This run uses the IHP SG13G2 PDK with a modified .lib file. The gates' delay, capacitance and power values were changed, so the results differ from those of the original IHP SG13G2. The other PDK files (.lef, .gds, wire RC) are unchanged.

`src/rtl/spi_fl_pkg.sv`:
```
// Shared definitions for the flash SPI link: opcodes, frame types, field widths
// and the opcode-to-frame-type table.
package spi_fl_pkg;

  localparam int CMD_W  = 8;
  localparam int ADDR_W = 24;
  localparam int DATA_W = 32;
  localparam int CNT_W  = 6;
  localparam int FT_W   = 3;

  localparam logic [CMD_W-1:0] OP_WREN = 8'h06;
  localparam logic [CMD_W-1:0] OP_RDSR = 8'h05;
  localparam logic [CMD_W-1:0] OP_RDID = 8'h9F;
  localparam logic [CMD_W-1:0] OP_READ = 8'h03;
  localparam logic [CMD_W-1:0] OP_WRSR = 8'h01;
  localparam logic [CMD_W-1:0] OP_PP   = 8'h02;
  localparam logic [CMD_W-1:0] OP_SE   = 8'h20;

  // Encodings match the master's commtype values.
  typedef enum logic [FT_W-1:0] {
    FT_CMD           = 3'd0,
    FT_CMD_ANS       = 3'd1,
    FT_CMD_ADDR_ANS  = 3'd2,
    FT_CMD_DATA      = 3'd3,
    FT_CMD_ADDR_DATA = 3'd4,
    FT_CMD_ADDR      = 3'd5
  } frame_type_e;

  typedef enum logic [2:0] {
    ST_IDLE,
    ST_CMD,
    ST_ADDR,
    ST_DATA,
    ST_RLOAD,
    ST_REPLY,
    ST_WAIT_SS
  } state_e;

  typedef struct packed {
    logic        known;
    frame_type_e ftype;
  } cmd_dec_t;

  function automatic cmd_dec_t decode_cmd(input logic [CMD_W-1:0] op);
    cmd_dec_t d;
    d.known = 1'b1;
    case (op)
      OP_WREN:          d.ftype = FT_CMD;
      OP_RDSR, OP_RDID: d.ftype = FT_CMD_ANS;
      OP_READ:          d.ftype = FT_CMD_ADDR_ANS;
      OP_WRSR:          d.ftype = FT_CMD_DATA;
      OP_PP:            d.ftype = FT_CMD_ADDR_DATA;
      OP_SE:            d.ftype = FT_CMD_ADDR;
      default: begin
        d.known = 1'b0;
        d.ftype = FT_CMD;
      end
    endcase
    return d;
  endfunction

endpackage

```
`src/rtl/spi_slave_fl_if.sv`:
```
// SPI pins plus the local user port of the flash responder.
interface spi_slave_fl_if;
  import spi_fl_pkg::*;

  logic              sclk;
  logic              ss;
  logic              mosi;
  logic              miso;
  logic              miso_oe;
  logic              frame_valid;
  logic [FT_W-1:0]   frame_type;
  logic [CMD_W-1:0]  cmd_out;
  logic [ADDR_W-1:0] addr_out;
  logic [DATA_W-1:0] data_out;
  logic              rd_req;
  logic [DATA_W-1:0] rd_data;
  logic              frame_err;

  modport slave (
    input  sclk, ss, mosi, rd_data,
    output miso, miso_oe, frame_valid, frame_type, cmd_out, addr_out, data_out,
           rd_req, frame_err
  );

  modport master (
    output sclk, ss, mosi, rd_data,
    input  miso, miso_oe, frame_valid, frame_type, cmd_out, addr_out, data_out,
           rd_req, frame_err
  );

endinterface

```
`src/rtl/spi_slave_sync.sv`:
```
// Brings sclk/ss/mosi into the clk domain and derives one-clk sclk edge strobes.
module spi_slave_sync #(
  parameter int SYNC_STAGES = 2
) (
  input  logic clk,
  input  logic rst,
  input  logic sclk,
  input  logic ss,
  input  logic mosi,
  output logic ss_s,
  output logic mosi_s,
  output logic sclk_rise,
  output logic sclk_fall
);

  logic [SYNC_STAGES-1:0] sclk_q, sclk_d;
  logic [SYNC_STAGES-1:0] ss_q, ss_d;
  logic [SYNC_STAGES-1:0] mosi_q, mosi_d;
  logic                   sclk_prev_q, sclk_prev_d;

  always_comb begin
    sclk_d      = {sclk_q[SYNC_STAGES-2:0], sclk};
    ss_d        = {ss_q[SYNC_STAGES-2:0], ss};
    mosi_d      = {mosi_q[SYNC_STAGES-2:0], mosi};
    sclk_prev_d = sclk_q[SYNC_STAGES-1];
  end

  always_ff @(posedge clk or posedge rst) begin
    if (rst) begin
      sclk_q      <= '0;
      ss_q        <= '0;
      mosi_q      <= '0;
      sclk_prev_q <= 1'b0;
    end else begin
      sclk_q      <= sclk_d;
      ss_q        <= ss_d;
      mosi_q      <= mosi_d;
      sclk_prev_q <= sclk_prev_d;
    end
  end

  assign ss_s      = ss_q[SYNC_STAGES-1];
  assign mosi_s    = mosi_q[SYNC_STAGES-1];
  assign sclk_rise =  sclk_q[SYNC_STAGES-1] & ~sclk_prev_q;
  assign sclk_fall = ~sclk_q[SYNC_STAGES-1] &  sclk_prev_q;

endmodule

```
`src/rtl/spi_slave_fl.sv`:
```
// Flash SPI responder: decodes cmd/addr/data frames from the flash master and
// shifts a 32-bit reply on miso for read-type commands.
module spi_slave_fl
  import spi_fl_pkg::*;
#(
  parameter int   SYNC_STAGES = 2,
  parameter logic MISO_IDLE   = 1'b1
) (
  input logic           clk,
  input logic           rst,
  spi_slave_fl_if.slave bus
);

  logic ss_s, mosi_s, sclk_rise, sclk_fall;

  spi_slave_sync #(
    .SYNC_STAGES(SYNC_STAGES)
  ) u_sync (
    .clk       (clk),
    .rst       (rst),
    .sclk      (bus.sclk),
    .ss        (bus.ss),
    .mosi      (bus.mosi),
    .ss_s      (ss_s),
    .mosi_s    (mosi_s),
    .sclk_rise (sclk_rise),
    .sclk_fall (sclk_fall)
  );

  state_e            state_q, state_d;
  logic [CNT_W-1:0]  bitcnt_q, bitcnt_d;
  logic [CMD_W-1:0]  cmd_sh_q, cmd_sh_d;
  logic [ADDR_W-1:0] addr_sh_q, addr_sh_d;
  logic [DATA_W-1:0] data_sh_q, data_sh_d;
  logic [DATA_W-1:0] tx_q, tx_d;
  frame_type_e       ftype_q, ftype_d;
  logic [1:0]        rload_cnt_q, rload_cnt_d;
  logic              fall_pend_q, fall_pend_d;
  logic              ss_prev_q, ss_prev_d;
  logic              miso_q, miso_d;
  logic              miso_oe_q, miso_oe_d;
  logic              frame_valid_q, frame_valid_d;
  logic              frame_err_q, frame_err_d;
  logic              rd_req_q, rd_req_d;
  frame_type_e       frame_type_q, frame_type_d;
  logic [CMD_W-1:0]  cmd_out_q, cmd_out_d;
  logic [ADDR_W-1:0] addr_out_q, addr_out_d;
  logic [DATA_W-1:0] data_out_q, data_out_d;

  cmd_dec_t dec;
  logic     publish;
  logic     last_bit;

  always_comb begin
    state_d       = state_q;
    bitcnt_d      = bitcnt_q;
    cmd_sh_d      = cmd_sh_q;
    addr_sh_d     = addr_sh_q;
    data_sh_d     = data_sh_q;
    tx_d          = tx_q;
    ftype_d       = ftype_q;
    rload_cnt_d   = rload_cnt_q;
    fall_pend_d   = fall_pend_q;
    ss_prev_d     = ss_s;
    miso_d        = miso_q;
    miso_oe_d     = miso_oe_q;
    frame_valid_d = 1'b0;
    frame_err_d   = 1'b0;
    rd_req_d      = 1'b0;
    frame_type_d  = frame_type_q;
    cmd_out_d     = cmd_out_q;
    addr_out_d    = addr_out_q;
    data_out_d    = data_out_q;
    publish       = 1'b0;
    last_bit      = (bitcnt_q == '0);
    dec           = decode_cmd({cmd_sh_q[CMD_W-2:0], mosi_s});

    if (ss_s && (state_q != ST_IDLE) && (state_q != ST_WAIT_SS)) begin
      frame_err_d = 1'b1;
      miso_d      = MISO_IDLE;
      miso_oe_d   = 1'b0;
      state_d     = ST_IDLE;
    end else begin
      case (state_q)
        ST_IDLE: begin
          if (ss_prev_q && !ss_s) begin
            state_d   = ST_CMD;
            bitcnt_d  = CNT_W'(CMD_W - 1);
            cmd_sh_d  = '0;
            addr_sh_d = '0;
            data_sh_d = '0;
          end
        end

        ST_CMD: begin
          if (sclk_rise) begin
            cmd_sh_d = {cmd_sh_q[CMD_W-2:0], mosi_s};
            bitcnt_d = bitcnt_q - 1'b1;
            if (last_bit) begin
              ftype_d     = dec.ftype;
              frame_err_d = ~dec.known;
              case (dec.ftype)
                FT_CMD: begin
                  publish = 1'b1;
                  state_d = ST_WAIT_SS;
                end
                FT_CMD_ANS:  state_d = ST_RLOAD;
                FT_CMD_DATA: begin
                  state_d  = ST_DATA;
                  bitcnt_d = CNT_W'(DATA_W - 1);
                end
                default: begin
                  state_d  = ST_ADDR;
                  bitcnt_d = CNT_W'(ADDR_W - 1);
                end
              endcase
            end
          end
        end

        ST_ADDR: begin
          if (sclk_rise) begin
            addr_sh_d = {addr_sh_q[ADDR_W-2:0], mosi_s};
            bitcnt_d  = bitcnt_q - 1'b1;
            if (last_bit) begin
              case (ftype_q)
                FT_CMD_ADDR_ANS:  state_d = ST_RLOAD;
                FT_CMD_ADDR_DATA: begin
                  state_d  = ST_DATA;
                  bitcnt_d = CNT_W'(DATA_W - 1);
                end
                default: begin
                  publish = 1'b1;
                  state_d = ST_WAIT_SS;
                end
              endcase
            end
          end
        end

        ST_DATA: begin
          if (sclk_rise) begin
            data_sh_d = {data_sh_q[DATA_W-2:0], mosi_s};
            bitcnt_d  = bitcnt_q - 1'b1;
            if (last_bit) begin
              publish = 1'b1;
              state_d = ST_WAIT_SS;
            end
          end
        end

        // A fast sclk may fall before rd_data lands; remember it so bit 31
        // still goes out on that period.
        ST_RLOAD: begin
          rload_cnt_d = rload_cnt_q + 2'd1;
          if (sclk_fall) fall_pend_d = 1'b1;
          if (rload_cnt_q == 2'd2) begin
            tx_d     = bus.rd_data;
            state_d  = ST_REPLY;
            bitcnt_d = CNT_W'(DATA_W - 1);
            if (fall_pend_q || sclk_fall) begin
              miso_d    = bus.rd_data[DATA_W-1];
              miso_oe_d = 1'b1;
              bitcnt_d  = CNT_W'(DATA_W - 2);
            end
          end
        end

        // bitcnt wraps to all-ones once bit 0 is on the wire.
        ST_REPLY: begin
          if (sclk_fall) begin
            if (!bitcnt_q[CNT_W-1]) begin
              miso_d    = tx_q[bitcnt_q[4:0]];
              miso_oe_d = 1'b1;
              bitcnt_d  = bitcnt_q - 1'b1;
            end else begin
              miso_d    = MISO_IDLE;
              miso_oe_d = 1'b0;
            end
          end else if (sclk_rise && bitcnt_q[CNT_W-1]) begin
            publish   = 1'b1;
            state_d   = ST_WAIT_SS;
            miso_d    = MISO_IDLE;
            miso_oe_d = 1'b0;
          end
        end

        ST_WAIT_SS: begin
          if (ss_s) state_d = ST_IDLE;
        end

        default: state_d = ST_IDLE;
      endcase
    end

    if ((state_d == ST_RLOAD) && (state_q != ST_RLOAD)) begin
      rd_req_d    = 1'b1;
      rload_cnt_d = 2'd0;
      fall_pend_d = 1'b0;
    end

    if (publish) begin
      frame_valid_d = 1'b1;
      frame_type_d  = ftype_d;
      cmd_out_d     = cmd_sh_d;
      addr_out_d    = addr_sh_d;
      data_out_d    = data_sh_d;
    end
  end

  always_ff @(posedge clk or posedge rst) begin
    if (rst) begin
      state_q       <= ST_IDLE;
      bitcnt_q      <= '0;
      cmd_sh_q      <= '0;
      addr_sh_q     <= '0;
      data_sh_q     <= '0;
      tx_q          <= '0;
      ftype_q       <= FT_CMD;
      rload_cnt_q   <= '0;
      fall_pend_q   <= 1'b0;
      ss_prev_q     <= 1'b0;
      miso_q        <= MISO_IDLE;
      miso_oe_q     <= 1'b0;
      frame_valid_q <= 1'b0;
      frame_err_q   <= 1'b0;
      rd_req_q      <= 1'b0;
      frame_type_q  <= FT_CMD;
      cmd_out_q     <= '0;
      addr_out_q    <= '0;
      data_out_q    <= '0;
    end else begin
      state_q       <= state_d;
      bitcnt_q      <= bitcnt_d;
      cmd_sh_q      <= cmd_sh_d;
      addr_sh_q     <= addr_sh_d;
      data_sh_q     <= data_sh_d;
      tx_q          <= tx_d;
      ftype_q       <= ftype_d;
      rload_cnt_q   <= rload_cnt_d;
      fall_pend_q   <= fall_pend_d;
      ss_prev_q     <= ss_prev_d;
      miso_q        <= miso_d;
      miso_oe_q     <= miso_oe_d;
      frame_valid_q <= frame_valid_d;
      frame_err_q   <= frame_err_d;
      rd_req_q      <= rd_req_d;
      frame_type_q  <= frame_type_d;
      cmd_out_q     <= cmd_out_d;
      addr_out_q    <= addr_out_d;
      data_out_q    <= data_out_d;
    end
  end

  assign bus.miso        = miso_q;
  assign bus.miso_oe     = miso_oe_q;
  assign bus.frame_valid = frame_valid_q;
  assign bus.frame_err   = frame_err_q;
  assign bus.rd_req      = rd_req_q;
  assign bus.frame_type  = frame_type_q;
  assign bus.cmd_out     = cmd_out_q;
  assign bus.addr_out    = addr_out_q;
  assign bus.data_out    = data_out_q;

endmodule

```
`src/flat_wrapper.sv`:
```
// flat-port wrapper written by rule: the top's interface ports become plain ports
module spi_slave_fl_flat import spi_fl_pkg::*;
#(
  parameter int   SYNC_STAGES = 2,
  parameter logic MISO_IDLE   = 1'b1
)
  (clk, rst, bus_sclk, bus_ss, bus_mosi, bus_rd_data, bus_miso, bus_miso_oe, bus_frame_valid, bus_frame_type, bus_cmd_out, bus_addr_out, bus_data_out, bus_rd_req, bus_frame_err);
  spi_slave_fl_if bus_i ();
  input logic clk;
  input logic rst;
  input wire logic [$bits(bus_i.sclk)-1:0] bus_sclk;
  input wire logic [$bits(bus_i.ss)-1:0] bus_ss;
  input wire logic [$bits(bus_i.mosi)-1:0] bus_mosi;
  input wire logic [$bits(bus_i.rd_data)-1:0] bus_rd_data;
  output wire logic [$bits(bus_i.miso)-1:0] bus_miso;
  output wire logic [$bits(bus_i.miso_oe)-1:0] bus_miso_oe;
  output wire logic [$bits(bus_i.frame_valid)-1:0] bus_frame_valid;
  output wire logic [$bits(bus_i.frame_type)-1:0] bus_frame_type;
  output wire logic [$bits(bus_i.cmd_out)-1:0] bus_cmd_out;
  output wire logic [$bits(bus_i.addr_out)-1:0] bus_addr_out;
  output wire logic [$bits(bus_i.data_out)-1:0] bus_data_out;
  output wire logic [$bits(bus_i.rd_req)-1:0] bus_rd_req;
  output wire logic [$bits(bus_i.frame_err)-1:0] bus_frame_err;
  assign bus_i.sclk = bus_sclk;
  assign bus_i.ss = bus_ss;
  assign bus_i.mosi = bus_mosi;
  assign bus_i.rd_data = bus_rd_data;
  assign bus_miso = bus_i.miso;
  assign bus_miso_oe = bus_i.miso_oe;
  assign bus_frame_valid = bus_i.frame_valid;
  assign bus_frame_type = bus_i.frame_type;
  assign bus_cmd_out = bus_i.cmd_out;
  assign bus_addr_out = bus_i.addr_out;
  assign bus_data_out = bus_i.data_out;
  assign bus_rd_req = bus_i.rd_req;
  assign bus_frame_err = bus_i.frame_err;
  spi_slave_fl #(.SYNC_STAGES(SYNC_STAGES), .MISO_IDLE(MISO_IDLE)) u_core (.clk(clk), .rst(rst), .bus(bus_i));
endmodule
```
`config.mk`:
```
export PLATFORM = ihp-sg13g2
export DESIGN_NAME = spi_slave_fl_flat
export DESIGN_NICKNAME = d
export VERILOG_FILES = /design/src/rtl/spi_fl_pkg.sv /design/src/rtl/spi_slave_fl_if.sv /design/src/rtl/spi_slave_sync.sv /design/src/rtl/spi_slave_fl.sv /design/src/flat_wrapper.sv
export SDC_FILE = /design/constraint.sdc
export NUM_CORES = 1
export LEC_CHECK = 0
export ABC_AREA = 1
export BUFFER_PORTS_ARGS = -buffer_cell sg13g2_buf_4
export CAP_MARGIN = 5
export CORE_MARGIN = 18
export CORE_UTILIZATION = 40
export DETAILED_ROUTE_END_ITERATION = 6
export LIB_FILES = /design/modified/sg13g2_stdcell_typ_1p20V_25C.lib
export PLACE_DENSITY = 0.6
export SETUP_SLACK_MARGIN = 0.4
export SYNTH_ARGS = -nofsm -noshare
export SYNTH_HDL_FRONTEND = slang
export SYNTH_SLANG_ARGS = --single-unit
export TNS_END_PERCENT = 20
```
`constraint.sdc`:
```
create_clock -name clk -period 4.75 [get_ports clk]
set_input_delay 0.475 -clock clk [delete_from_list [all_inputs] [get_ports clk]]
set_output_delay 0.475 -clock clk [all_outputs]
set_load 0.005 [all_outputs]
```
`ihp-sg13g2_excerpts/config.mk`:
```
# Some lines of ihp-sg13g2/config.mk
# The design's config.mk overrides what is set with ?=.
export DONT_USE_CELLS += \
sg13g2_lgcp_1 \
sg13g2_sighold \
sg13g2_slgcp_1 \
sg13g2_dfrbp_2
export MIN_ROUTING_LAYER    ?= Metal2
export MAX_ROUTING_LAYER    ?= Metal5
```
`ihp-sg13g2_excerpts/tech.lef`:
```
# Some lines of ihp-sg13g2/lef/sg13g2_tech.lef
LAYER Metal2
  TYPE ROUTING ;
  DIRECTION VERTICAL ;
  PITCH 0.48 ;
  WIDTH 0.20 ;
END Metal2
LAYER Metal3
  TYPE ROUTING ;
  DIRECTION HORIZONTAL ;
  PITCH 0.42 ;
  WIDTH 0.20 ;
END Metal3
LAYER Metal4
  TYPE ROUTING ;
  DIRECTION VERTICAL ;
  PITCH 0.48 ;
  WIDTH 0.20 ;
END Metal4
LAYER Metal5
  TYPE ROUTING ;
  DIRECTION HORIZONTAL ;
  PITCH 0.42 ;
  WIDTH 0.20 ;
END Metal5
# Some lines of ihp-sg13g2/lef/sg13g2_stdcell.lef
SITE CoreSite
  CLASS CORE ;
  SIZE 0.48 BY 3.78 ;
END CoreSite
```
`ihp-sg13g2_excerpts/setRC.tcl`:
```
# Some lines of ihp-sg13g2/setRC.tcl
# kohm/um and pF/um, for estimates until the routed wires are extracted.
set_layer_rc -layer Metal2 -resistance 2.53519E-03 -capacitance 1.69121E-04
set_layer_rc -layer Metal3 -resistance 1.54329E-03 -capacitance 1.82832E-04
set_layer_rc -layer Metal4 -resistance 6.31424E-04 -capacitance 1.66454E-04
set_layer_rc -layer Metal5 -resistance 6.84051E-04 -capacitance 8.57431E-05
set_wire_rc -signal -resistance 2.07259E-03 -capacitance 1.73072E-04
set_wire_rc -clock -resistance 2.48603E-03 -capacitance 1.44812E-04
```
`ihp-sg13g2_excerpts/modified/cells.lib`:
```
/* modified .lib: these are not the original PDK's values */
/* An excerpt, not the whole library; the values are the modified ones that the flow read. Cells:
   for some kinds of gate, the type with the most total area after synthesis of run 1. Some cells of
   the worst setup path after layout of run 1 are included. Some of that path's arcs have their
   delay table, with only the index points near the path's slews and loads. Further tables are
   examples, with their first few index points only. Other cells, attributes and tables are omitted.
   */
/* /design/modified/sg13g2_stdcell_typ_1p20V_25C.lib (modified) */
library (sg13g2_stdcell_typ_1p20V_25C) {
  delay_model : table_lookup;
  capacitive_load_unit (1,pf);
  leakage_power_unit : "1pW";
  time_unit : "1ns";
  voltage_unit : "1V";
  nom_voltage : 1.2;
  power_lut_template (POWER_7x7ds1) {
    variable_1 : input_transition_time;
    variable_2 : total_output_net_capacitance;
  }
  lu_table_template (TIMING_DELAY_7x7ds1) {
    variable_1 : input_net_transition;
    variable_2 : total_output_net_capacitance;
  }
  power_lut_template (passive_POWER_7x1ds1) {
    variable_1 : input_transition_time;
  }
  cell (sg13g2_a22oi_1) {
    area : 10.8486;
    cell_leakage_power : 52.7687;
    pin (Y) {
      direction : "output";
      function : "!((A1*A2)+(B1*B2))";
      max_capacitance : 0.3;
      timing () {
        related_pin : "A1";
        timing_sense : negative_unate;
        timing_type : combinational;
        cell_rise (TIMING_DELAY_7x7ds1) {
          index_1 ("0.0186, 0.0966");
          index_2 ("0.001, 0.0234");
          values ( \
            "0.052453, 0.179983", \
            "0.0795672, 0.21229" \
          );
        }
      }
    }
    pin (A1) {
      direction : "input";
      capacitance : 0.00307257;
    }
    pin (A2) {
      direction : "input";
      capacitance : 0.00306473;
    }
    pin (B1) {
      direction : "input";
      capacitance : 0.00300749;
    }
    pin (B2) {
      direction : "input";
      capacitance : 0.00298524;
    }
  }
  cell (sg13g2_and3_1) {
    area : 12.7008;
    cell_leakage_power : 80.6641;
    pin (X) {
      direction : "output";
      function : "(A*B*C)";
      max_capacitance : 0.3;
      timing () {
        related_pin : "A";
        timing_sense : positive_unate;
        timing_type : combinational;
        cell_rise (TIMING_DELAY_7x7ds1) {
          index_1 ("0.0186, 0.0966, 0.174");
          index_2 ("0.001, 0.0234, 0.039");
          values ( \
            "0.125861, 0.231711, 0.293259", \
            "0.17038, 0.276945, 0.338897", \
            "0.202789, 0.311503, 0.373485" \
          );
        }
      }
    }
    pin (A) {
      direction : "input";
      capacitance : 0.00329644;
    }
    pin (B) {
      direction : "input";
      capacitance : 0.00326873;
    }
    pin (C) {
      direction : "input";
      capacitance : 0.00327922;
    }
  }
  cell (sg13g2_buf_1) {
    area : 7.2576;
    cell_leakage_power : 72.8092;
    pin (X) {
      direction : "output";
      function : "A";
      max_capacitance : 0.3;
      timing () {
        related_pin : "A";
        timing_sense : positive_unate;
        timing_type : combinational;
        cell_fall (TIMING_DELAY_7x7ds1) {
          index_1 ("0.0186, 0.0966, 0.174, 0.3294, 0.6408");
          index_2 ("0.0234, 0.039, 0.0648");
          values ( \
            "0.151047, 0.199884, 0.280235", \
            "0.19899, 0.247919, 0.328335", \
            "0.22885, 0.277931, 0.358561", \
            "0.272425, 0.321373, 0.402093", \
            "0.332181, 0.381178, 0.461706" \
          );
        }
      }
    }
    pin (A) {
      direction : "input";
      capacitance : 0.00296504;
    }
  }
  cell (sg13g2_dfrbpq_1) {
    area : 48.9888;
    cell_leakage_power : 173.575;
    pin (Q) {
      direction : "output";
      function : "IQ";
      max_capacitance : 0.3;
      timing () {
        related_pin : "CLK";
        timing_sense : non_unate;
        timing_type : rising_edge;
        cell_fall (TIMING_DELAY_7x7ds1) {
          index_1 ("0.0186, 0.0966");
          index_2 ("0.0234, 0.039");
          values ( \
            "0.326224, 0.38022", \
            "0.385091, 0.439301" \
          );
        }
      }
    }
    pin (CLK) {
      direction : "input";
      capacitance : 0.00276968;
      internal_power () {
        rise_power (passive_POWER_7x1ds1) {
          index_1 ("0.0186, 0.0966, 0.174");
          values ( \
            "0.0113782, 0.0109803, 0.0110075" \
          );
        }
      }
    }
    pin (D) {
      direction : "input";
      capacitance : 0.00141962;
    }
    pin (RESET_B) {
      direction : "input";
      capacitance : 0.00508666;
    }
    ff (IQ,IQN) {
      clear : "RESET_B'";
      clocked_on : "CLK";
      next_state : "D";
    }
  }
  cell (sg13g2_inv_1) {
    area : 5.4432;
    cell_leakage_power : 23.9412;
    pin (Y) {
      direction : "output";
      function : "!(A)";
      max_capacitance : 0.3;
    }
    pin (A) {
      direction : "input";
      capacitance : 0.00384238;
    }
  }
  cell (sg13g2_inv_4) {
    area : 10.8864;
    pin (Y) {
      direction : "output";
      function : "!(A)";
      max_capacitance : 1.2;
      timing () {
        related_pin : "A";
        timing_sense : negative_unate;
        timing_type : combinational;
        cell_rise (TIMING_DELAY_7x7ds1) {
          index_1 ("0.174, 0.3294, 0.6408");
          index_2 ("0.001, 0.0936");
          values ( \
            "0.0356926, 0.15072", \
            "0.0431972, 0.199461", \
            "0.0514728, 0.269934" \
          );
        }
      }
    }
    pin (A) {
      direction : "input";
      capacitance : 0.0150363;
    }
  }
  cell (sg13g2_mux2_1) {
    area : 18.144;
    cell_leakage_power : 118.243;
    pin (X) {
      direction : "output";
      function : "(!S*A0)+(S*A1)";
      max_capacitance : 0.3;
      timing () {
        related_pin : "A0";
        timing_sense : positive_unate;
        timing_type : combinational;
        cell_rise (TIMING_DELAY_7x7ds1) {
          index_1 ("0.0186, 0.0966");
          index_2 ("0.001, 0.0234");
          values ( \
            "0.0676534, 0.128128", \
            "0.0980647, 0.158824" \
          );
        }
      }
      internal_power () {
        related_pin : "S";
        rise_power (POWER_7x7ds1) {
          index_1 ("0.0186, 0.0966");
          index_2 ("0.001, 0.0234");
          values ( \
            "0.0114367, 0.0119163", \
            "0.0113216, 0.0117769" \
          );
        }
      }
    }
    pin (A0) {
      direction : "input";
      capacitance : 0.00308641;
    }
    pin (A1) {
      direction : "input";
      capacitance : 0.00320192;
    }
    pin (S) {
      direction : "input";
      capacitance : 0.00560584;
    }
  }
  cell (sg13g2_nand2_1) {
    area : 7.2576;
    cell_leakage_power : 37.373;
    pin (Y) {
      direction : "output";
      function : "!(A*B)";
      max_capacitance : 0.3;
      internal_power () {
        related_pin : "B";
        rise_power (POWER_7x7ds1) {
          index_1 ("0.0186, 0.0966");
          index_2 ("0.001, 0.0234");
          values ( \
            "0.00189897, 0.0020426", \
            "0.00175046, 0.00191008" \
          );
        }
      }
    }
    pin (A) {
      direction : "input";
      capacitance : 0.00300137;
    }
    pin (B) {
      direction : "input";
      capacitance : 0.00309724;
    }
  }
  cell (sg13g2_nand3_1) {
    area : 9.072;
    pin (Y) {
      direction : "output";
      function : "!(A*B*C)";
      max_capacitance : 0.3;
      timing () {
        related_pin : "C";
        timing_sense : negative_unate;
        timing_type : combinational;
        cell_fall (TIMING_DELAY_7x7ds1) {
          index_1 ("0.0186, 0.0966");
          index_2 ("0.039, 0.0648");
          values ( \
            "0.248335, 0.38216", \
            "0.275956, 0.409882" \
          );
        }
      }
    }
    pin (A) {
      direction : "input";
      capacitance : 0.00299496;
    }
    pin (B) {
      direction : "input";
      capacitance : 0.00312987;
    }
    pin (C) {
      direction : "input";
      capacitance : 0.00309834;
    }
  }
  cell (sg13g2_nor2_1) {
    area : 7.2576;
    cell_leakage_power : 37.3156;
    pin (Y) {
      direction : "output";
      function : "!(A+B)";
      max_capacitance : 0.3;
    }
    pin (A) {
      direction : "input";
      capacitance : 0.00328393;
    }
    pin (B) {
      direction : "input";
      capacitance : 0.00315258;
    }
  }
  cell (sg13g2_nor2_2) {
    area : 10.8864;
    pin (Y) {
      direction : "output";
      function : "!(A+B)";
      max_capacitance : 0.3;
      timing () {
        related_pin : "B";
        timing_sense : negative_unate;
        timing_type : combinational;
        cell_rise (TIMING_DELAY_7x7ds1) {
          index_1 ("0.174, 0.3294, 0.6408");
          index_2 ("0.001, 0.0234, 0.039");
          values ( \
            "0.0708464, 0.184239, 0.242164", \
            "0.0875433, 0.233697, 0.304023", \
            "0.109465, 0.303833, 0.395493" \
          );
        }
      }
    }
    pin (A) {
      direction : "input";
      capacitance : 0.00626759;
    }
    pin (B) {
      direction : "input";
      capacitance : 0.00605267;
    }
  }
  cell (sg13g2_o21ai_1) {
    area : 9.072;
    cell_leakage_power : 48.1232;
    pin (Y) {
      direction : "output";
      function : "!((A1+A2)*B1)";
      max_capacitance : 0.3;
      timing () {
        related_pin : "A2";
        timing_sense : negative_unate;
        timing_type : combinational;
        cell_rise (TIMING_DELAY_7x7ds1) {
          index_1 ("0.0186, 0.0966, 0.174, 0.3294");
          index_2 ("0.001, 0.0234");
          values ( \
            "0.0485416, 0.179582", \
            "0.0729548, 0.209153", \
            "0.0900899, 0.23804", \
            "0.114811, 0.291738" \
          );
        }
      }
    }
    pin (A1) {
      direction : "input";
      capacitance : 0.00455159;
    }
    pin (A2) {
      direction : "input";
      capacitance : 0.00450981;
    }
    pin (B1) {
      direction : "input";
      capacitance : 0.004333;
    }
  }
  cell (sg13g2_or2_1) {
    area : 9.072;
    cell_leakage_power : 40.2132;
    pin (X) {
      direction : "output";
      function : "(A+B)";
      max_capacitance : 0.3;
      timing () {
        related_pin : "A";
        timing_sense : positive_unate;
        timing_type : combinational;
        cell_rise (TIMING_DELAY_7x7ds1) {
          index_1 ("0.0186, 0.0966, 0.174");
          index_2 ("0.001, 0.0234, 0.039");
          values ( \
            "0.0648217, 0.140692, 0.19064", \
            "0.10756, 0.184032, 0.234041", \
            "0.135122, 0.212594, 0.262555" \
          );
        }
      }
    }
    pin (A) {
      direction : "input";
      capacitance : 0.00340687;
    }
    pin (B) {
      direction : "input";
      capacitance : 0.00317003;
    }
  }
  cell (sg13g2_xnor2_1) {
    area : 14.5152;
    cell_leakage_power : 72.0638;
    pin (Y) {
      direction : "output";
      function : "!(A^B)";
      max_capacitance : 0.3;
      timing () {
        related_pin : "A";
        timing_sense : non_unate;
        timing_type : combinational;
        cell_rise (TIMING_DELAY_7x7ds1) {
          index_1 ("0.0186, 0.0966, 0.174");
          index_2 ("0.001, 0.0234");
          values ( \
            "0.0467806, 0.160317", \
            "0.0704665, 0.187981", \
            "0.0851806, 0.211876" \
          );
        }
      }
    }
    pin (A) {
      direction : "input";
      capacitance : 0.00556557;
    }
    pin (B) {
      direction : "input";
      capacitance : 0.00503743;
    }
  }
}
```
# results with the modified .lib
; ---- Cells and area after synthesis of run 1, for the excerpt's cell types
[synth_cells_by_type]
columns = lib_cell, n, total_area_um2
row1 = dfrbpq_1, 191, 9356.9
row2 = nand2_1, 167, 1212.0
row3 = mux2_1, 50, 907.2
row4 = nand3_1, 82, 743.9
row5 = o21ai_1, 61, 553.4
row6 = inv_1, 101, 549.8
row7 = a22oi_1, 35, 379.7
row8 = nor2_1, 36, 261.3
row9 = buf_1, 18, 130.6
row10 = nor2_2, 5, 54.4
row11 = xnor2_1, 2, 29.0
row12 = and3_1, 1, 12.7
row13 = inv_4, 1, 10.9
row14 = or2_1, 1, 9.1
row15 = types not in the excerpt (14), 91, 1014.2
row16 = all cells, 842, 15225.1

; ---- Cell delays on the worst setup path of the routed design of run 1
; Extracted parasitics: loads include the wires, and delays are computed at the effective capacitance, not at the whole load.
[layout_launch]
path_type = register -> register
launch_clock_arrival_ns = 0.6200
[layout_arcs]
columns = lib_cell, arc, edges, input_wire_delay_ns, input_slew_ns, fanout, load_pF, cell_delay_ns, out_arrival_ns
row1 = dfrbpq_1, CLK -> Q, rise -> fall, 0.0000, 0.0446, 7, 0.0355, 0.3875, 1.0075
row2 = nor2_2, B -> Y, fall -> rise, 0.0002, 0.1776, 5, 0.0244, 0.1892, 1.1969
row3 = nand4_1, A -> Y, rise -> fall, 0.0002, 0.1561, 5, 0.0396, 0.3675, 1.5647
row4 = inv_4, A -> Y, fall -> rise, 0.0007, 0.3923, 3, 0.0112, 0.0635, 1.6289
row5 = nand3_1, A -> Y, rise -> fall, 0.0001, 0.0622, 3, 0.0169, 0.1385, 1.7674
row6 = o21ai_1, A2 -> Y, fall -> rise, 0.0002, 0.1480, 1, 0.0049, 0.1093, 1.8769
row7 = nand3_1, C -> Y, rise -> fall, 0.0000, 0.0835, 6, 0.0476, 0.3151, 2.1921
row8 = buf_1, A -> X, fall -> fall, 0.0015, 0.3542, 8, 0.0349, 0.3130, 2.5065
row9 = buf_1, A -> X, fall -> fall, 0.0003, 0.1625, 7, 0.0320, 0.2512, 2.7580
row10 = buf_1, A -> X, fall -> fall, 0.0005, 0.1480, 6, 0.0248, 0.2229, 2.9814
row11 = buf_1, A -> X, fall -> fall, 0.0003, 0.1174, 8, 0.0363, 0.2472, 3.2289
row12 = o21ai_1, A2 -> Y, fall -> rise, 0.0003, 0.1652, 1, 0.0040, 0.1080, 3.3373
[layout_path_end]
t_arrival_ns = 3.3374
required_ns = 5.1669
path_slack_ns = 1.8296

# results with the modified .lib
==> results of run 1 <==
## synth_stat cells
master / count / area share [%]
a21oi_1: 29 / 1.7
buf_16: 2 / 0.60
nand3_1: 82 / 4.9
and2_1: 1 / 0.060
nand3b_1: 3 / 0.25
nand2_1: 167 / 8.0
buf_8: 3 / 0.46
buf_2: 10 / 0.60
inv_1: 101 / 3.6
a21o_1: 3 / 0.25
nor2_1: 36 / 1.7
nand4_1: 5 / 0.36
xnor2_1: 2 / 0.19
nand2_2: 1 / 0.072
or2_1: 1 / 0.060
a22oi_1: 35 / 2.5
nor3_1: 5 / 0.30
dfrbpq_1: 191 / 61
o21ai_1: 61 / 3.6
and3_1: 1 / 0.083
buf_4: 7 / 0.67
nand2b_1: 17 / 1.0
nor2b_1: 4 / 0.24
nor2_2: 5 / 0.36
buf_1: 18 / 0.86
mux2_1: 50 / 6.0
inv_4: 1 / 0.072
nor4_1: 1 / 0.072
## layer usage
layer   up-vias  global-route usage [%]  share of wire [%]
Metal1     3328                       -                  -
Metal2     2749                    15.5                 50
Metal3       75                    11.7                 49
Metal4        0                       0                1.5
Metal5        -                       0                  0
## area by class of cell
cell class,count,share of cell area [%]
flip-flops and latches,191,50.7
multi-input cells,509,26.1
repair buffers,191,11.9
clock buffers,50,8.19
inverters,102,3.04
## power by group
group          internal, mW  total (mW)  switching, mW
clock network          1.12        1.65          0.533
logic                 0.178       0.496          0.318
registers              2.32        2.37         0.0431
## cell families after synthesis
| logic type | after synthesis |
|---|---|
| compound gates | 128 |
| xor+xnor | 2 |
| buf+inv | 142 |
| flops | 191 |
| mux | 50 |
| simple gates | 329 |
## state kept, by name, summed over array words and instances (netlist names), 2 cells and up
register	flops
u_core.addr_sh_q	24
u_core.bitcnt_q	6
u_core.bus.addr_out	24
u_core.bus.cmd_out	8
u_core.bus.data_out	32
u_core.bus.frame_type	3
u_core.cmd_sh_q	8
u_core.data_sh_q	32
u_core.ftype_q	3
u_core.rload_cnt_q	2
u_core.state_q	3
u_core.tx_q	32
u_core.u_sync.mosi_q	2
u_core.u_sync.sclk_q	2
u_core.u_sync.ss_q	2
## path summary, 6_finish.rpt
path / start / to / slack (ps) / depth (start not counted)
worst min-delay path: bus_rd_data[19] / u_core.tx_q[19] / 70 / 2
max in group asynchronous: rst / u_core.tx_q[28] / 3000 / 6
worst max register to register: u_core.bitcnt_q[1] / u_core.bus.data_out[17] / 1830 / 11
worst min register to register: u_core.u_sync.sclk_q[0] / u_core.u_sync.sclk_q[1] / 310 / 0
worst max-delay path: u_core.bitcnt_q[1] / u_core.bus.data_out[17] / 1830 / 11
min in group asynchronous: rst / u_core.bus.addr_out[4] / 380 / 2
## repair_timing
| item | 4_1_cts | 5_1_grt |
|---|---|---|
| endpoints found under the hold margin | 3 | 0 |
| gates resized for setup | 0 | 0 |
| hold buffers | 3 | 0 |
==> summary by stage, run 1 <==
Detailed routing
In the routed layout, each cell is associated on average with a via count of 5.90. After detailed routing, the number of remaining DRC violations is 0. The final route contains 6152 vias. For this block, the initial DRC count from the detailed router was 288. The wire length on Metal4 is 398 um.

After detailed routing, the average wire length per cell comes to 25.2 um. The routed design uses 12.8 mm of Metal3 wire. The first-pass iteration count of the detailed router is 4.

The Metal2 routed wirelength after detailed routing is 13.1 mm. For this block, the routed nets add up to 26.3 mm of wire. The antenna violation net count after detailed routing is 0.

Finish
0 antenna diodes ended up in the layout. Cells with a size suffix above 1 make up 15.8% of the layout. Once layout is complete, the cells apart from fillers number 1043. The most common library cell in the layout ignoring fill and taps is dfrbpq_1. The area used by sequential logic in the layout is 0.00936 mm^2. After the last flow step, the layout net total stands at 1081. Summing all multi-input logic gate instances after layout gives 0.00482 mm^2. The relative area change from synthesis to final layout is 21.2%.

The fill cell total of the finished layout is 2127. Once layout is done, the placed cells without fillers occupy 0.0185 mm^2. The top cell types in the final layout, fill and taps aside, are 191 x dfrbpq_1, 167 x nand2_1, 108 x buf_4, 101 x inv_1, 82 x nand3_1. The core occupancy in the finished layout is 49.2%.

Clock network
Counting along the longest clock path gives a buffer depth of 3. After clock tree synthesis, the setup repair step added 0 buffers. The CTS H-tree depth is 5. Clock tree synthesis found a total of 191 sinks.

The later-pin clock latency in the skew report is 620 ps. The clock transition time at the flip-flop clock pins of the worst setup and hold paths is 40 ps. TritonCTS built the clock tree. The number of CTS-inserted buffers is 49.

The root buffer cell chosen for the clock tree is buf_8.

STA
The shortest clock period the worst path allows after layout is 2920 ps. The max-fanout violation count is 1. The final hold violation count came to 0.

Across all hold checks on the routed design, the worst slack comes to 72.5 ps. For the pin with the worst max-slew slack, the measured transition is 430 ps. Of the available clock period, the critical path in the final layout requires 61.5%. Setup violations remaining at the end of the flow were counted as 0. Static timing analysis puts the maximum clock frequency at 342 MHz. The final max-slew violation count came to 0. Measured against its own limit, the worst slew margin works out to 82.8%. In the final timing run, aggregate negative setup slack is 0 ps.

The post-route worst setup slack is 1830 ps. The final clock skew is 8.81 ps. Setup repair after global routing left no endpoint under its margin.

Synthesis
After synthesis, the largest family of logic cells by area is simple AND/OR/NAND/NOR gates. Summing every instance area after synthesis gives 0.0152 mm^2. Counting flops and latches in the post-synthesis netlist gives 191. Counting distinct cell types in the post-synthesis netlist gives 28. The net count of the mapped netlist is 879. The mux contribution to synthesized area is 5.96%. After technology mapping, the gate count stands at 842. The register area share after synthesis is 61.5%. In this run the mean area of a mapped cell was 18.1 um^2.

The synthesis warning total is 1. The basic-gate share of the synthesized area counting and, or, nand and nor cells is 17.4%. The post-synthesis compound-gate area fraction is 8.11%. The xor-xnor portion of the synthesized cell area is 0.191%.

Power
The worst supply voltage drop on vdd is 2.81 mV. In this run the power density over the cells is 245 mW/mm^2. The standby leakage power is 569 nW.

The total design power is 4.51 mW.

Critical path
By startpoint and endpoint, the worst setup path is classified as reg2reg. The number of buffer and inverter stages on the critical path is 5. For this design, the slowest cell found on the critical path is dfrbpq_1.

At the worst endpoint, the required time is 5170 ps. Traced cell by cell, the critical path runs through nor2_2 > nand4_1 > inv_4 > nand3_1 > o21ai_1 > nand3_1 > buf_1 > buf_1 > buf_1 > buf_1 > o21ai_1. The delay contributed by the slowest stage of the critical path is 390 ps. The worst setup path is captured at a register.

The kind of launch point of the worst setup path is a register. Along the worst path, the maximum fanout reaches 8. The cell that appears most often on the critical path is buf_1. On the critical path the largest part of the delay comes from buffers and inverters. The endpoint arrival time on the critical path is 3340 ps.

GRT
For this run, the total global-route usage over all layers was measured as 6.71%. The number of antenna violations at the first check in global routing is 0. The maximum number of pins on one net before global-route repair is 17.

Summed over all layers, the global routing overflow is 0. The number of global-route vias before repair is 6693. The wire length of the first global-routing pass is 42.7 mm.

Die
The total die area is 0.0534 mm^2. The count of boundary I/O pins is 109. The core outline area is 0.0375 mm^2. Once the floorplan was initialized, standard cells occupied 40.6% of the core. The tap cell count is 0.

The die is 231 um wide. The die is 231 um tall. The floorplan row count is 51.

Placement
Input and output buffers added on the ports amount to 108. The number of placed instances, taps included, is 990. The congestion estimate from routability-driven global placement came to 0.504. Before CTS, the worst setup slack after placement is 1870 ps.

Once detailed placement completed, the half-perimeter wirelength came to 20.1 mm. In this run the cell area measured after placement is 0.0169 mm^2.

Run
The max-capacitance violation count is 0.

Run status
The checks that failed: max-fanout violations. The run finished, with violations left.

Worst hold path
The path type of the worst min-delay path is in2reg.
No activity file was read; power rests on OpenSTA's default activity.
==> run 2: changes to the inputs <==
clock period = 2.8 ns   (was 4.75 ns; I/O delays follow)
# results with the modified .lib
==> run 2 against run 1 <==
Compared with the run above: the flow still finishes with violations (max-fanout violations); register-to-register slack got worse by 1300 ps; setup slack got worse by 1300 ps; total power rose by 71%; non-clock buffer count rose by 47; combinational power rose by 79%; critical path depth fell by 1; design area rose by 3.5%; clock power rose by 70%; critical endpoint is now u_core.bus.data_out[9].
==> summary by stage, run 2 (same netlist as run 1, synthesis figures left out) <==
Run status
The run finished, with violations left. The final reports fail on max-fanout violations.

Detailed routing
The first TritonRoute pass finished after 4 iterations. The total length of routed wires is 27.5 mm. Dividing the detail-routed via count by the number of cells gives 5.85. The final route contains 6375 vias. The final routed DRC violation total is 0. In this run, the number of DRC markers left after iteration 0 of detailed routing was 285.

The count of nets left with antenna violations once routing finished came out at 0. Dividing the detail-routed wire length by the instance count gives 25.2 um.

Power
The standby leakage power is 559 nW. The worst supply voltage drop on vdd is 6.53 mV. Internal power comes to 6.17 mW. The power per cell area is 403 mW/mm^2.

The clock network power share is 36.3%. The completed layout was analyzed and its total power is 7.71 mW. For this design the total switching power over the nets is 1.53 mW.

The relative contribution of combinational cells to total power is 11.5%. The share of total power in sequential cells is 52.2%. The net switching fraction of the power is 19.9%.

Placement
After legalization and detailed placement, the total HPWL measured 20.4 mm. Buffers placed on the I/O ports in this run total 108. The final estimated routing congestion in global placement is 0.507. Timing analysis after detailed placement gives a worst setup slack of 409 ps.

Clock network
The number of CTS-inserted buffers is 49. The master cell of the clock root buffer is buf_8. The maximum root-to-sink buffer count is 3. The number of clock sinks is 191.

After clock tree synthesis, the clock-pin slew on the worst setup and hold paths is 40 ps. The CTS H-tree depth is 5. The CTS tree is done. The later pin in the worst-skew pair is clocked with a latency of 620 ps.

GRT
The total overflow left after global routing is 0. The wire length of the first global-routing pass is 43.7 mm. The global router's overall resource usage is 6.87%. Entering global routing, the biggest net connects 17 pins. The number of antenna violations at the first check in global routing is 0. The number of global-route vias before repair is 6796.

Finish
The relative area change from synthesis to final layout is 25.4%. The number of antenna cells inserted is 0. After the last flow step, the layout net total stands at 1128. The most common library cell in the layout ignoring fill and taps is dfrbpq_1. In the layout the commonest cells are 190 x dfrbpq_1, 167 x nand2_1, 108 x buf_4, 100 x inv_1, 89 x buf_1. The filler cells instantiated in the layout total 2115. The fraction of final layout cells with drive strength greater than 1 is 15.9%.

Die
The die span in x is 231 um. For this configuration, the core starts out at a cell density of 40.6%. The count of boundary I/O pins is 109. The floorplan row count is 51. The core outline area is 0.0375 mm^2. The tap cell count is 0.

The floorplan step defined a die boundary enclosing 0.0534 mm^2. The die span in y is 231 um.

STA
The shortest clock period the worst path allows after layout is 2250 ps. The max-fanout violation count is 1. In this run the tightest slew margin relative to its limit is 85.0%. The post-route worst setup slack is 555 ps. The final hold violation count is 0. The final critical path takes up 80.2% of the cycle. The sum of negative setup slack is 0 ps. Static timing analysis puts the maximum clock frequency at 445 MHz.

The final max-slew violation count was 0. The measured slew at the worst slew-check pin is 377 ps. Setup repair after global routing left no endpoint under its margin.

Setup violations remaining at the end of the flow were counted as 0. The final clock skew is 8.02 ps.

Critical path
The kind of launch point of the worst setup path is a register. The worst setup slack for register-to-register paths is 550 ps. Data on the critical path arrives at its endpoint at 2680 ps.

The setup path with the least slack is of type reg2reg. The type of element capturing the critical path is a register. Of all nets on the critical path, the largest fanout is 7. The data required time at the worst endpoint is 3230 ps.

Worst hold path
The path type of the worst min-delay path is reg2reg.

Run
The max-capacitance violation count is 0.
run 2: cell types whose count changed in the layout (fill, tap and decap cells not counted):
cell | previous run | this run
dfrbpq_1 | 191 | 190
buf_2 | 1 | 7
dlygate4sd3_1 | 3 | 35
inv_1 | 101 | 100
dfrbpq_2 | 0 | 1
inv_2 | 0 | 1
buf_1 | 80 | 89
run 2: through the flow:
step                utilization (%)  cells  hold slack [ps]  instance area [um^2]
finish                         51.0   1090              308                 19100
global route                   51.0   1090              298                 19100
CTS                            50.9   1087              303                 19100
detailed placement             45.3   1001              292                 17000
global placement               45.3   1001              293                 17000
floorplan                         -    842              291                 15200
run 2: final timing paths:
kind | end | from | depth (start not counted)
max | u_core.bus.data_out[9] | u_core.bitcnt_q[1] | 10
min | u_core.u_sync.ss_q[1] | u_core.u_sync.ss_q[0] | 0
max reg2reg | u_core.bus.data_out[9] | u_core.bitcnt_q[1] | 10
min reg2reg | u_core.u_sync.ss_q[1] | u_core.u_sync.ss_q[0] | 0
max in group asynchronous | u_core.u_sync.sclk_prev_q | rst | 5
min in group asynchronous | u_core.data_sh_q[15] | rst | 3
run 2: power by group through the flow:
stage / clock, mW / sequential (mW) / combinational [mW]
detailed placement: 0 / 4.06 / 0.849
global route: 2.96 / 4.03 / 0.999
global placement: 0 / 4.06 / 0.844
finish: 2.80 / 4.02 / 0.888
CTS: 2.84 / 4.02 / 0.889
floorplan: 0 / 4.04 / 0.624
run 2: cell type report:
class	count	area [um^2]	area share [%]
multi-input cells	509	4820	25.3
repair buffers	238	2840	14.9
clock buffers	50	1510	7.91
inverters	102	562	2.95
flip-flops and latches	191	9360	49.0
run 2: timing repair:
| item | in CTS | in global routing |
|---|---|---|
| pin swaps | 1 | 2 |
| cloned | 0 | 0 |
| setup buffers | 1 | 3 |
| resized for setup | 0 | 2 |
| hold buffers | 35 | 0 |
| endpoints found under the setup margin | 8 | 29 |
| endpoints found under the hold margin | 36 | 0 |
run 2: metal layers:
metal	GRT usage [%]	wire length, um	up-vias
Metal2	16.3	14100	2883
Metal4	0.0405	215	4
Metal1	-	-	3426
Metal5	0	19	-
Metal3	11.6	13100	62
run 2: critical path, stage by stage (launching register included):
cell,delay [ps]
dfrbpq_1,390
nor2_2,190
nand4_1,250
inv_4,60
nand3_1,120
o21ai_1,100
nand3_1,110
buf_2,240
buf_1,210
buf_1,240
mux2_1,150
==> run 3: changes to the inputs <==
PLACE_DENSITY = 0.62   (was 0.6)
clock period = 1.85 ns   (was 2.8 ns; I/O delays follow)
# results with the modified .lib
==> run 3 against run 2 <==
Compared with the run above: the flow still finishes with violations (max-fanout violations); design area grew 6.1%; critical path type unchanged; wire length rose by 2.0%; sequential cell count stayed put.
==> summary by stage, run 3 (same netlist as run 1, synthesis figures left out) <==
STA
The portion of the clock cycle consumed by the worst path in the final layout is 95.0%. The final clock skew is 12.4 ps. The shortest clock period the worst path allows after layout is 1760 ps. The final max-slew violation count is 0.

Setup repair after global routing could not meet its margin everywhere. The worst pin sits at a relative slew slack of 86.1%. The measured slew at the worst slew-check pin is 348 ps. The final hold slack is 64.1 ps. The final hold violation count was 0.

Setup slack on the critical path of the routed design comes to 93.3 ps. The total setup violations reported at the end of the flow is 0. Derived from the worst setup path, the maximum achievable clock frequency is 569 MHz.

The max-fanout violation count is 1.

Clock network
The clock transition time at the flip-flop clock pins of the worst setup and hold paths is 40 ps. The CTS tree is done. For the worst-skew pair, the clock arrives at the later sink with an insertion delay of 630 ps.

The number of clock sinks is 191. The CTS H-tree depth is 5. The maximum root-to-sink buffer count is 3. The number of CTS-inserted buffers is 49.

The master cell of the clock root buffer is buf_8.

Finish
The post-route netlist has 23.3% of its cells at a drive strength greater than 1. The library cells used most frequently in the layout, excluding fill and tap cells, are 184 x dfrbpq_1, 154 x nand2_1, 115 x buf_4, 96 x inv_1, 82 x nand3_1. The area occupied by multi-input gates is 0.00490 mm^2. The fill cell total of the finished layout is 1980. The number of antenna diodes in the final layout is 0.

The number of nets in the layout is 1172. The most common library cell in the layout ignoring fill and taps is dfrbpq_1. The core occupancy in the finished layout is 54.1%. The relative area change from synthesis to final layout is 33.1%. In the final layout, flip-flops and latches occupy 0.00937 mm^2.

GRT
Entering global routing, the biggest net connects 17 pins. The global router's overall resource usage is 6.98%. The wire length of the first global-routing pass is 44.5 mm. Global routing finished with a remaining overflow of 0.

The number of global-route vias before repair is 7020. The number of antenna violations at the first check in global routing is 0.

Detailed routing
The final routed wire length divided by cell count is 24.7 um. The total length of routed wires is 28.0 mm. The first TritonRoute pass finished after 4 iterations. For this block, wires on Metal2 add up to 14.7 mm. After detailed routing, the Metal3 layer carries 12.9 mm of wire. The count of nets left with antenna violations once routing finished came out at 0. The routed layout has 6429 vias. In this run, the number of DRC markers left after iteration 0 of detailed routing was 307. The final routed DRC violation total is 0. Detailed routing placed a total of 380 um of wire on Metal4. The top layer used by detailed routing is Metal5.

The detailed-route vias per instance is 5.67.

Die
The tap cell count is 0. The die span in x is 231 um. The count of boundary I/O pins is 109. The die is 231 um tall. The total die area is 0.0534 mm^2. In this run the standard cell core region covers 0.0375 mm^2. Row generation in the floorplan step produced 51 rows. Once the floorplan was initialized, standard cells occupied 40.6% of the core.

Run status
The final reports fail on max-fanout violations. The run finished, with violations left.

Power
For this design the ratio of total power to cell area is 594 mW/mm^2. The standby leakage power is 552 nW. The total design power is 12.0 mW. IR analysis of the VDD net gives a maximum drop of 9.27 mV.

Placement
The final estimated routing congestion in global placement is 0.505. The HPWL after detailed placement is 20.9 mm. Port buffering added 108 buffers. The worst setup timing slack at the placement stage is -74.6 ps.

Critical path
The endpoint arrival time on the critical path is 2190 ps. The worst setup path is of the reg2reg kind. For the worst setup path, the data required time is 2280 ps.

The number of cells on the worst reg-to-reg path is 14. The endpoint of the worst register-to-register path is u_core.bus.data_out[21]. The worst register-to-register path has a setup slack of 90 ps. The worst register-to-register path begins at u_core.cmd_sh_q[5]. The worst setup path is captured at a register.

The worst setup path is launched from a register. Of all nets on the critical path, the largest fanout is 8.

Run
The max-capacitance violation count is 0.

Worst hold path
The path type of the worst min-delay path is in2async.
==> run 3: layout make-up <==
| cell class | count | share of cell area, % |
|---|---|---|
| Sequential cell | 191 | 46.2 |
| Timing Repair Buffer | 282 | 19.2 |
| Inverter | 102 | 2.87 |
| Multi-Input combinational cell | 509 | 24.2 |
| Clock buffer | 50 | 7.46 |
==> run 3: how the worst max path moves through the flow <==
stage | start | to | slack, ps | cells after the start
after floorplan | u_core.bitcnt_q[1] | u_core.bus.data_out[0] | 120 | 11
after global placement | u_core.state_q[2] | u_core.bus.data_out[8] | -60 | 9
after detailed placement | u_core.state_q[2] | u_core.bus.data_out[20] | -70 | 9
after CTS | u_core.bitcnt_q[0] | u_core.bus.addr_out[7] | 100 | 10
after global routing | u_core.cmd_sh_q[6] | u_core.bus.data_out[29] | -40 | 14
final | u_core.cmd_sh_q[5] | u_core.bus.data_out[21] | 90 | 14
==> run 3: routing by layer <==
| metal | up-vias | track usage (%) |
|---|---|---|
| Metal4 | 2 | 0.0892 |
| Metal3 | 78 | 11.7 |
| Metal5 | - | 0 |
| Metal2 | 2825 | 16.7 |
| Metal1 | 3524 | - |
==> run 3: report_power, final <==
group          switching (mW)  internal, mW  total [mW]
combinational           0.949         0.780        1.73
sequential             0.0914          5.98        6.07
clock                    1.38          2.87        4.24
total                    2.42          9.62        12.0
==> run 3: per-stage QoR <==
stage	cells	setup TNS, ps	cell area (um^2)
after floorplan	842	0	15200
after global placement	1042	-1240	17600
after detailed placement	1042	-2200	17600
after CTS	1132	0	20000
after global routing	1134	-741	20300
final	1134	0	20300
==> run 3: worst max-delay path: stages (launching register included) <==
cell,delay [ps]
dfrbpq_2,300
inv_1,50
nand3_1,150
inv_1,80
nand3_1,80
nand2_1,50
inv_1,50
nand3_1,40
nand4_1,100
nand3_1,90
buf_8,160
buf_8,150
buf_4,170
nand2_1,60
o21ai_1,40
==> run 3: repair_timing <==
item / in CTS / in global routing
hold buffers: 35 / 0
setup endpoints to repair: 180 / 183
pin swaps: 7 / 34
resized for setup: 43 / 60
setup buffers: 5 / 2
endpoints found under the hold margin: 36 / 0
